## src/rtl/regbank_pkg.sv

```systemverilog
// rtl/regbank_pkg.sv - shared widths and word/address types for the register bank
package regbank_pkg;
  localparam int DATA_W = 9;
  localparam int ADDR_W = 4;

  typedef logic [DATA_W-1:0] word_t;
  typedef logic [ADDR_W-1:0] addr_t;
endpackage

```

## src/rtl/regbank_rdport.sv

```systemverilog
// rtl/regbank_rdport.sv - combinational read mux selecting one word from the bank
module regbank_rdport #(
  parameter int DATA_W = regbank_pkg::DATA_W,
  parameter int ADDR_W = regbank_pkg::ADDR_W
) (
  input  logic [DATA_W-1:0] regs [2**ADDR_W],
  input  logic [ADDR_W-1:0] addr,
  output logic [DATA_W-1:0] data
);
  assign data = regs[addr];
endmodule

```

## src/rtl/reg_bank.sv

```systemverilog
// rtl/reg_bank.sv - 16 x 9 register file, one synchronous write port, two async read ports
module reg_bank #(
  parameter int DATA_W = regbank_pkg::DATA_W,
  parameter int ADDR_W = regbank_pkg::ADDR_W
) (
  output logic [DATA_W-1:0] dsr1,
  output logic [DATA_W-1:0] dsr2,
  input  logic [ADDR_W-1:0] sr1,
  input  logic [ADDR_W-1:0] sr2,
  input  logic              write,
  input  logic [ADDR_W-1:0] dr,
  input  logic [DATA_W-1:0] din,
  input  logic              clk,
  input  logic              rst
);
  localparam int DEPTH = 2**ADDR_W;

  logic [DATA_W-1:0] regs [DEPTH];

  // Reset wins over a same-edge write; no bypass, so reads see the old word until the edge.
  always_ff @(posedge clk) begin
    if (rst) begin
      for (int i = 0; i < DEPTH; i++) regs[i] <= '0;
    end else if (write) begin
      regs[dr] <= din;
    end
  end

  regbank_rdport #(.DATA_W(DATA_W), .ADDR_W(ADDR_W)) u_rd1 (
    .regs (regs),
    .addr (sr1),
    .data (dsr1)
  );

  regbank_rdport #(.DATA_W(DATA_W), .ADDR_W(ADDR_W)) u_rd2 (
    .regs (regs),
    .addr (sr2),
    .data (dsr2)
  );
endmodule

```

## config.mk

```make
export PLATFORM = ihp-sg13g2
export DESIGN_NAME = reg_bank
export DESIGN_NICKNAME = d
export VERILOG_FILES = /design/src/rtl/regbank_pkg.sv /design/src/rtl/regbank_rdport.sv /design/src/rtl/reg_bank.sv
export SDC_FILE = /design/constraint.sdc
export NUM_CORES = 1
export LEC_CHECK = 0
export BUFFER_PORTS_ARGS = -buffer_cell sg13g2_buf_4
export CORE_ASPECT_RATIO = 1.4
export CORE_UTILIZATION = 56
export DETAILED_ROUTE_END_ITERATION = 16
export PLACE_DENSITY_LB_ADDON = 0.2
export SYNTH_ARGS = -nofsm -noshare
export SYNTH_HDL_FRONTEND = slang
export SYNTH_SLANG_ARGS = --single-unit
```

## constraint.sdc

```tcl
create_clock -name clk -period 2 [get_ports clk]
set_clock_uncertainty 0.15 [all_clocks]
set_input_delay 0.6 -clock clk [delete_from_list [all_inputs] [get_ports clk]]
set_output_delay 0.6 -clock clk [all_outputs]
set_load 0.05 [all_outputs]
```

* Yosys cells after proc, flatten, opt, wreduce, memory -nomap -nowiden
Cells that the tools add are included.
** Word-level totals
- Output and inout port bits :: 18
- Register bits after elaboration :: 144
- Input bits :: 24
- Logic and storage cells :: 33
** Cells by class
- Reductions and logical operators :: 1
- Mux-type cells :: 9
- Order comparisons :: 4
- Bitwise gates (word level) :: 3
** Operators by type and width (count)
- $bwmux 144 :: 1
- $bmux 9 s4 :: 2
- $mux 9 :: 5
- $demux 9 s4 :: 1
- $ge 5x5->1 const B :: 3
- $not 4->5 :: 3
- $lt 5x1->1 const B :: 1
- $logic_and 1x1->1 :: 1

* Longest topological paths before layout
Gate-level depths: netlist of the first run.
- Word-level depth :: 6
- Mapped depth :: 7
- Gate-level depth less buffers :: 4

* Hierarchy
From an unflattened synthesis of the first run, not the netlist that was laid out.
** Unflattened totals
- Cells, all modules :: 673
- Area total of the unflattened synthesis :: 15780.3 um2
** By module, submodules not included
- reg_bank :: times used 1, area an instance 11927.9 um2, cells an instance 521
- regbank_rdport :: times used 2, area an instance 1926.2 um2, cells an instance 76

* Least setup slack after synthesis of the first run
No wires, ideal clock.
- Path type :: input -> output
- Start :: in sr2[0]
- End :: out dsr2[2]
- Buffers on the path :: 2
- Arrival time :: 1.551 ns
- Stages :: 5
- Required time :: 1.250 ns
- Path slack :: -0.301 ns
- Path through :: buf_2 -> buf_4 -> mux4_1 -> a22oi_1 -> nand2_1
** On the way
- Word-level cells in the longest chain between the ends :: 4
** Ends and longest elaborated chain
- start: declaration :: RTL line reg_bank.sv:9 : input logic [ADDR_W-1:0] sr2,
- $not 4->5 (implied by the code) :: RTL line regbank_rdport.sv:10 : assign data = regs[addr];
- $bmux 9 s4 :: RTL line regbank_rdport.sv:10
- $mux 9 (implied by the code) (2 in series) :: RTL line regbank_rdport.sv:10
- end: declaration :: RTL line reg_bank.sv:7 : output logic [DATA_W-1:0] dsr2,
No other way between the ends. The select of a mux whose other input is x is not followed.

* Worst setup path in the final report of the first run
- Start :: in sr1[0]
- End :: out dsr1[6]
** On the way
- Word-level cells in the longest chain between the ends :: 4
** Ends and longest elaborated chain
- start: declaration :: RTL line reg_bank.sv:8 : input logic [ADDR_W-1:0] sr1,
- $not 4->5 (implied by the code) :: RTL line regbank_rdport.sv:10
- $bmux 9 s4 :: RTL line regbank_rdport.sv:10
- $mux 9 (implied by the code) (2 in series) :: RTL line regbank_rdport.sv:10
- end: declaration :: RTL line reg_bank.sv:6 : output logic [DATA_W-1:0] dsr1,
No other way between the ends. The select of a mux whose other input is x is not followed.

==> results.yml, run 1 <==
status:
  status: "finished, violations left"
  violations: "fanout limit, setup timing"
pwr:
  power_mw: 8.04
  p_leak_nw: 601
  powerDensity_nw_per_um2: 406
  ir_worst_vdd_mv: 13.1
floorplanning:
  die-area_um2: 40400
  num_tap_cells: 0
  fp-row-count: 51
  initial_core_util_pct: 57.2
  core_um2: 26800
  die_h_um: 231
  ios: 42
  fp.dieW_um: 175
worst_setup_path:
  criticalPathCategory: "input port to primary output"
  cp.required_ns: 1.25
  crit_fanout: 8
  arrival_ns: 1.39
  start_kind: "input port"
  end_kind: "primary output"
grt:
  antenna_found_initial: 0
  grtUsageTotal_pct: 12.1
  grt_start_max_net_pins: 17
  grt_overflow: 0
  grt_pass1_vias: 7088
  grt_pass1_wl_um: 54300
logic_synthesis:
  synth-seq-cells: 144
  ys_types: 25
  synth_area_um2: 15300
  synth_cells: 826
  synth.avg_cell_area_um2: 18.6
  synth.yosys.seq_area_share_pct: 46.0
  yosys_warnings: 1
flow_run:
  maxCapViolCount: 0
placement:
  dpl.hpwl_um: 27900
  place.gp.congestion: 0.511
  dp.cells: 1069
  portBuffers: 41
timing:
  drv_fanout: 1
  setup_violations: 18
  fmax_ghz: 0.467
  slew-limit-headroom_pct: 83.2
  finalSetupTns_ns: -1.91
  min_period_over_period_pct: 107
  hold_viol: 0
  worst_slew_pin_slew_ns: 0.420
  rsz0062_at_grt: "true"
  finalMaxSlewViolations: 0
  whs_ns: 0.165
  layout_setup_ws_ns: -0.141
  period_needed_ns: 2.14
detailed_routing:
  via_per_inst: 6.54
  drt_first_pass_iters: 5
  wirelength_um: 36700
  drt-metal2-wl_um: 19400
  drt_iter0_markers: 589
  antenna_left: 0
  wl_per_cell_um: 32.2
  drc: 0
  num_vias: 7446
  dr_wl_metal3_um: 13700
  metal4_length_um: 3590
finish:
  final_core_util_pct: 73.9
  num-nets-final: 1148
  largest_register_ffs: 144
  diodes: 0
  finalNonFillerCells: 1138
  regMostFlops: "regs"
  drive_gt1_share_pct: 17.1
  reg.largest.list: "regs x144"
  syn_to_final_growth_pct: 29.2
clocking:
  numClockSinks: 144
  cts_root_buf: "buf_8"
  cts_buffers: 49
  cts_tree: "done"
  h-tree-depth: 5
  clkTransAtPathRegs_ns: 0.03
  clock_latency_ns: 0.37
  cts_hold_buf: 0
  clockBufferDepth: 3
min_path:
  hold_path.class: "register to register"
-- critical path, cell delays in order --
cell and delay (ns):
buf_16 0.06, buf_16 0.08, buf_16 0.08, mux4_1 0.25, a22oi_1 0.11, nand2_2 0.09, buf_8 0.11
-- cells in the final DEF (no fill, tap or decap), types with 4 or more instances in the layout --
| cell | count |
|---|---|
| mux4_1 | 72 |
| a21oi_1 | 142 |
| tiehi | 144 |
| nand2_1 | 252 |
| or2_1 | 9 |
| buf_1 | 77 |
| inv_1 | 16 |
| dfrbpq_1 | 144 |
| a22oi_1 | 36 |
| nand2_2 | 19 |
| nor3_2 | 6 |
| buf_4 | 29 |
| buf_8 | 65 |
| buf_16 | 35 |
| buf_2 | 27 |
| nand2b_1 | 37 |
| nor2_2 | 9 |
| nor2b_1 | 4 |
-- area by class of cell --
| type | count | area (um2) |
|---|---|---|
| Timing Repair Buffer | 184 | 2840 |
| Clock inverter | 16 | 87.1 |
| Tie cell | 144 | 1050 |
| Clock buffer | 49 | 1500 |
| Multi-Input combinational cell | 601 | 7290 |
| Sequential cell | 144 | 7050 |
| Fill cell | 1111 | 7010 |
-- stage by stage --
| stage | setup slack (ns) | instance area, um2 |
|---|---|---|
| floorplan | 0.00640 | 16800 |
| global placement | -0.251 | 17700 |
| detailed placement | -0.269 | 17700 |
| CTS | -0.144 | 19800 |
| global route | -0.200 | 19800 |
| finish | -0.141 | 19800 |
-- logic make-up after synthesis --
| kind of cell | after synthesis | synth area share, % |
|---|---|---|
| compound gates | 180 | 11.1 |
| buf+inv | 80 | 6.90 |
| flops | 144 | 46.0 |
| mux | 72 | 17.9 |
| other cells | 1 | 0.0473 |
| simple gates | 349 | 18.1 |
-- final timing paths --
path / start / end / slack [ns] / depth (start not counted)
setup / recovery: sr1[0] / dsr1[6] / -0.14 / 7
hold / removal: regs[133] / regs[133] / 0.17 / 2
setup reg to reg: regs[54] / regs[54] / 1.28 / 2
hold reg to reg: regs[133] / regs[133] / 0.17 / 2
-- Yosys cell counts --
library cell | instances | area [um2]
nand2_2 | 1 | 10.9
nand3_1 | 1 | 9.07
nand2b_2 | 2 | 29.0
nor2_2 | 9 | 98.0
buf_2 | 12 | 109
nand3b_1 | 2 | 25.4
buf_1 | 38 | 276
and2_1 | 2 | 18.1
nor3_2 | 6 | 98.0
or3_1 | 3 | 38.1
a22oi_1 | 36 | 391
nor2_1 | 2 | 14.5
buf_8 | 23 | 543
tiehi | 1 | 7.26
mux4_1 | 72 | 2740
buf_4 | 6 | 87.1
nand2b_1 | 37 | 336
dfrbpq_1 | 144 | 7050
nor4_2 | 1 | 21.8
buf_16 | 1 | 45.4
a21oi_1 | 142 | 1290
nor2b_1 | 4 | 36.3
a21oi_2 | 2 | 29.0
nand2_1 | 270 | 1960
or2_1 | 9 | 81.6
-- report_power, final --
part / total, mW / internal [mW] / switching [mW]
clock: 3.46 / 2.39 / 1.07
sequential: 3.97 / 3.95 / 0.0208
combinational: 0.608 / 0.333 / 0.275
total: 8.04 / 6.67 / 1.37
-- per-layer routing --
layer   track usage [%]  share of wire (%)  vias up
Metal5                0              0.084        -
Metal1                -                  -     3565
Metal4             1.21                9.8        8
Metal2             33.9                 53     3464
Metal3             15.6                 37      409
-- repair_timing --
action | in CTS | in global routing
setup endpoints to repair | 18 | 18
resized for setup | 41 | 2
setup buffers | 3 | 1
pin swaps | 30 | 8
hold endpoints to repair | 0 | 0
No activity file was read; power rests on OpenSTA's default activity.
==> run 2: changes to the inputs <==
--- a/config.mk
+++ b/config.mk
@@ -5,11 +5,12 @@
 export SDC_FILE = /design/constraint.sdc
 export NUM_CORES = 1
 export LEC_CHECK = 0
-export BUFFER_PORTS_ARGS = -buffer_cell sg13g2_buf_4
 export CORE_ASPECT_RATIO = 1.4
-export CORE_UTILIZATION = 56
+export CORE_UTILIZATION = 57
 export DETAILED_ROUTE_END_ITERATION = 16
+export DONT_BUFFER_PORTS = 1
 export PLACE_DENSITY_LB_ADDON = 0.2
 export SYNTH_ARGS = -nofsm -noshare
 export SYNTH_HDL_FRONTEND = slang
+export SYNTH_HIERARCHICAL = 1
 export SYNTH_SLANG_ARGS = --single-unit
==> results.yml, run 2 <==
logic_synthesis:
  synth_cells: 673
  synth.avg_cell_area_um2: 23.4
  yosys-top-cells-area: "dfrbpq_1 45%, mux4_1 17%, mux2_1 17%"
  yosysTopAreaCellShare_pct: 44.7
  synth.most_common_cell: "nor2b_1"
  synth.yosys.seq_area_share_pct: 44.7
  ys_types: 23
  yosys_warnings: 5
  synth-seq-cells: 144
  synthTopCellsByCount: "156 x nor2b_1, 144 x dfrbpq_1, 144 x mux2_1"
  yosys.area.top_type: "dfrbpq_1"
  ys.flop_type: "dfrbpq_1"
  synth_area_um2: 15800
pwr:
  power_mw: 7.79
  p_leak_nw: 687
  ir_worst_vdd_mv: 3.81
  powerDensity_nw_per_um2: 427
  p_int_mw: 6.57
  pwr-share-comb_pct: 4.7
  p_seq_share_pct: 50.9
  power.switching_mw: 1.22
  p_clk_share_pct: 44.4
  swShare_pct: 15.7
placement:
  portBuffers: 0
  dpl.hpwl_um: 20900
  place.gp.congestion: 0.509
timing:
  fmax_ghz: 0.499
  slew-limit-headroom_pct: 81.1
  hold_viol: 0
  rsz0062_at_grt: "true"
  worst_slew_pin_slew_ns: 0.473
  finalMaxSlewViolations: 0
  setup_violations: 1
  layout_setup_ws_ns: -0.00583
  period_needed_ns: 2.01
  drv_fanout: 1
  min_period_over_period_pct: 100
flow_run:
  maxCapViolCount: 0
detailed_routing:
  dr_wl_metal3_um: 12700
  wl_per_cell_um: 34.4
  drc: 0
  wirelength_um: 30400
  num_vias: 5782
  drt-metal2-wl_um: 16100
  drt_iter0_markers: 287
  antenna_left: 0
  via_per_inst: 6.55
  drt_first_pass_iters: 4
  metal4_length_um: 1520
status:
  violations: "fanout limit, setup timing"
  status: "finished, violations left"
finish:
  layout_common_cells: "156 x nor2b_1, 144 x mux2_1, 144 x dfrbpq_1, 144 x tiehi, 72 x mux4_1"
  num-nets-final: 893
  regMostFlops: "regs"
  final_core_util_pct: 67.5
  reg.largest.list: "regs x144"
  largest_register_ffs: 144
  diodes: 0
  syn_to_final_growth_pct: 15.5
  drive_gt1_share_pct: 12.3
  final_common_cell: "nor2b_1"
clocking:
  cts_tree: "done"
  postCtsSetupBuffers: 0
  cts_buffers: 49
  clockBufferDepth: 3
  clkTransAtPathRegs_ns: 0.03
  h-tree-depth: 5
  clock_latency_ns: 0.36
  cts_hold_buf: 0
  cts_root_buf: "buf_8"
  numClockSinks: 144
worst_setup_path:
  criticalPathCategory: "input port to primary output"
  cp.required_ns: 1.25
  arrival_ns: 1.26
  start_kind: "input port"
  crit_fanout: 36
  end_kind: "primary output"
floorplanning:
  fp-row-count: 51
  num_tap_cells: 0
  fp.dieW_um: 176
  ios: 42
  core_um2: 27000
  initial_core_util_pct: 58.4
  die-area_um2: 40700
  die_h_um: 232
grt:
  grtUsageTotal_pct: 10.2
  grt_start_max_net_pins: 154
  grt_pass1_vias: 6226
  antenna_found_initial: 0
  grt_pass1_wl_um: 46800
  grt_overflow: 0
min_path:
  hold_path.class: "register to register"
==> run 2: repair_timing <==
| action | in CTS | in global routing |
|---|---|---|
| resized for setup | 0 | 1 |
| hold endpoints to repair | 0 | 0 |
| pin swaps | 20 | 16 |
| endpoints found under the setup margin | 15 | 18 |
==> run 2: through the flow <==
stage | area [um2] | std cells | setup slack, ns | hold slack [ns] | setup TNS [ns]
CTS | 18200 | 883 | -0.0877 | 0.247 | -0.600
detailed placement | 16600 | 818 | -0.120 | 0.236 | -0.832
global placement | 16600 | 818 | -0.119 | 0.233 | -0.702
floorplan | 16900 | 816 | 0.0125 | 0.220 | 0
finish | 18200 | 883 | -0.00583 | 0.243 | -0.00583
global route | 18200 | 883 | -0.119 | 0.259 | -1.16
==> run 2: kinds of logic (layout without fill, tap and decap cells) <==
logic type	count (synthesis)	after routing	synth area share, %
AOI/OAI and AO/OA	36	36	2.47
buffers and inverters	74	141	7.30
DFF	144	144	44.7
muxes	216	216	33.9
other	1	144	0.0460
and+or+nand+nor	202	202	11.5
==> run 2: critical path, cell delays in order <==
cell and delay (ns):
mux4_1 0.22, a22oi_1 0.21, nand2_2 0.10, buf_8 0.10
==> run 2: worst paths after layout <==
kind	startpoint	end	slack (ns)	cells past startpoint
worst max register to register	regs[56]	regs[56]	1.28	2
worst min-delay path	regs[132]	regs[132]	0.24	2
worst max-delay path	sr2[2]	dsr2[1]	-0.006	4
worst min register to register	regs[132]	regs[132]	0.24	2
==> run 2: routing by layer <==
layer   GRT usage (%)  part of all wire (%)
Metal2           26.6                    53
Metal3           14.9                    42
Metal4          0.635                   5.0
Metal5              0                     0
==> run 2: power by group through the flow <==
stage          Clock (mW)  Combinational, mW  Sequential, mW
2_1_floorplan           0              0.417            3.99
3_3_place_gp            0              0.359            4.00
3_5_place_dp            0              0.363            4.00
4_1_cts              3.46              0.364            3.97
5_1_grt              3.61              0.392            3.97
6_report             3.46              0.365            3.97
==> run 2: cell type report <==
class | count | area, um2
Clock inverter | 16 | 87.1
Timing Repair Buffer | 75 | 900
Fill cell | 1194 | 8790
Inverter | 1 | 5.44
Multi-Input combinational cell | 454 | 7630
Clock buffer | 49 | 1500
Sequential cell | 144 | 7050
Tie cell | 144 | 1050
==> run 3: changes to the inputs <==
--- a/config.mk
+++ b/config.mk
@@ -5,8 +5,9 @@
 export SDC_FILE = /design/constraint.sdc
 export NUM_CORES = 1
 export LEC_CHECK = 0
+export ABC_AREA = 1
 export CORE_ASPECT_RATIO = 1.4
-export CORE_UTILIZATION = 57
+export CORE_UTILIZATION = 59
 export DETAILED_ROUTE_END_ITERATION = 16
 export DONT_BUFFER_PORTS = 1
 export PLACE_DENSITY_LB_ADDON = 0.2
==> results.yml, run 3 <==
worst_setup_path:
  criticalPathCategory: "input port to primary output"
  arrival_ns: 1.44
  cp.required_ns: 1.25
  end_kind: "primary output"
  crit_fanout: 81
  start_kind: "input port"
finish:
  finalNonFillerCells: 1846
  layout_common_cells: "330 x nand2_1, 293 x nand3_1, 174 x nor2_1"
  num-nets-final: 1856
  final_common_cell: "nand2_1"
  regMostFlops: "regs"
  syn_to_final_growth_pct: 17.5
  fillerInstances: 1690
  largest_register_ffs: 144
  reg.largest.list: "regs x144"
  diodes: 0
  drive_gt1_share_pct: 17.6
placement:
  dp.cells: 1775
  dpl.hpwl_um: 35400
  place.gp.congestion: 0.497
  portBuffers: 0
timing:
  min_period_over_period_pct: 110
  rsz0062_at_grt: "true"
  setup_violations: 18
  drv_fanout: 1
  layout_setup_ws_ns: -0.192
  worst_slew_pin_slew_ns: 0.396
  hold_viol: 0
  fmax_ghz: 0.456
  slew-limit-headroom_pct: 84.2
  finalMaxSlewViolations: 0
  period_needed_ns: 2.19
logic_synthesis:
  yosys-top-cells-area: "dfrbpq_1 35%, nand3_1 13%, nand2_1 13%"
  yosys.area.top_type: "dfrbpq_1"
  synth.avg_cell_area_um2: 12.9
  synth.yosys.seq_area_share_pct: 35.1
  synth_cells: 1554
  yosys_warnings: 5
  ys.flop_type: "dfrbpq_1"
  synth_area_um2: 20100
  yosysTopAreaCellShare_pct: 35.1
  synthTopCellsByCount: "366 x nand2_1, 293 x nand3_1, 174 x nor2_1"
  synth-seq-cells: 144
  ys_types: 25
  synth.most_common_cell: "nand2_1"
detailed_routing:
  wl_per_cell_um: 26.4
  wirelength_um: 48800
  via_per_inst: 6.04
  drt_first_pass_iters: 5
  drc: 0
  antenna_left: 0
  num_vias: 11100
  drt_iter0_markers: 1030
min_path:
  hold_path.class: "register to register"
floorplanning:
  fp.dieW_um: 191
  num_tap_cells: 0
  die_h_um: 253
  initial_core_util_pct: 59.9
  ios: 42
  die-area_um2: 48300
  fp-row-count: 57
  core_um2: 33500
pwr:
  powerDensity_nw_per_um2: 358
  power_mw: 8.45
  ir_worst_vdd_mv: 10.8
  p_leak_nw: 771
grt:
  grt_pass1_wl_um: 72900
  grt_pass1_vias: 10100
  antenna_found_initial: 0
  grt_start_max_net_pins: 82
  grtUsageTotal_pct: 13.3
  grt_overflow: 0
status:
  violations: "fanout limit, setup timing"
  status: "finished, violations left"
clocking:
  clock_latency_ns: 0.37
  clkTransAtPathRegs_ns: 0.03
  clockBufferDepth: 3
  h-tree-depth: 5
  cts_root_buf: "buf_8"
  cts_hold_buf: 0
  cts_buffers: 49
  cts_tree: "done"
  numClockSinks: 144
flow_run:
  maxCapViolCount: 0
run 3: cell count changes in the layout (fill, tap and decap cells not counted), moves of 33 or more:
cell	before	now
mux2_1	144	0
nand2b_1	2	145
nand2_2	18	87
nand2_1	4	330
a22oi_1	36	0
nor2b_1	156	47
inv_1	17	104
nor2_1	3	174
buf_1	38	99
a21oi_1	0	33
nand3_1	7	293
mux4_1	72	0
run 3: power by group:
part,total [mW],internal [mW],switching [mW]
sequential,4.01,3.98,0.0351
combinational,0.929,0.408,0.521
clock,3.51,2.40,1.11
run 3: layer usage:
layer / wire, um / up-vias / GRT usage [%]
Metal3: 18900 / 706 / 18.3
Metal2: 24400 / 5015 / 35.4
Metal4: 5360 / 18 / 1.18
Metal1: - / 5406 / -
Metal5: 133 / - / 0
run 3: through the flow:
stage	util, %	setup TNS (ns)	worst slack, ns	cell area [um2]	hold slack, ns
final	70.4	-1.79	-0.192	23600	0.175
after floorplan	-	0	0.00691	21100	0.141
after detailed placement	63.2	-4.26	-0.383	21200	0.166
after global routing	70.4	-4.73	-0.383	23600	0.188
after CTS	69.6	-3.22	-0.258	23300	0.174
after global placement	63.2	-3.40	-0.298	21200	0.162
run 3: path summary, 6_finish.rpt:
kind	startpoint	end	slack, ns	cells after the start
setup reg to reg	regs[67]	regs[67]	1.30	2
hold reg to reg	regs[2]	regs[2]	0.17	2
setup / recovery	sr1[2]	dsr1[4]	-0.19	11
hold / removal	regs[2]	regs[2]	0.17	2
run 3: critical path, stage by stage:
cell	delay, ns
inv_16	0.04
buf_8	0.08
buf_16	0.08
buf_8	0.07
nand2_1	0.03
nand3_1	0.11
nand3_1	0.08
nand2_1	0.08
nand2_2	0.05
nand2_2	0.08
buf_8	0.11
run 3: layout make-up:
class | instances | area (um2) | area share, %
clock buffer | 49 | 1500 | 6.38
clock inverter | 16 | 87.1 | 0.369
inverter | 95 | 595 | 2.52
multi-input combinational | 1197 | 10500 | 44.4
sequential | 144 | 7050 | 29.9
tie | 144 | 1050 | 4.43
timing repair buffer | 201 | 2820 | 12.0
run 3: kinds of logic after synthesis:
logic type / after synthesis / share of synthesized area, %
other cells: 1 / 0.0362
flops: 144 / 35.1
compound gates: 50 / 2.48
buf+inv: 212 / 13.5
simple gates: 1147 / 48.8
run 3: what timing repair did:
item,in CTS,in global routing
resized for setup,67,39
setup buffers,10,3
endpoints found under the setup margin,18,18
pin swaps,26,40
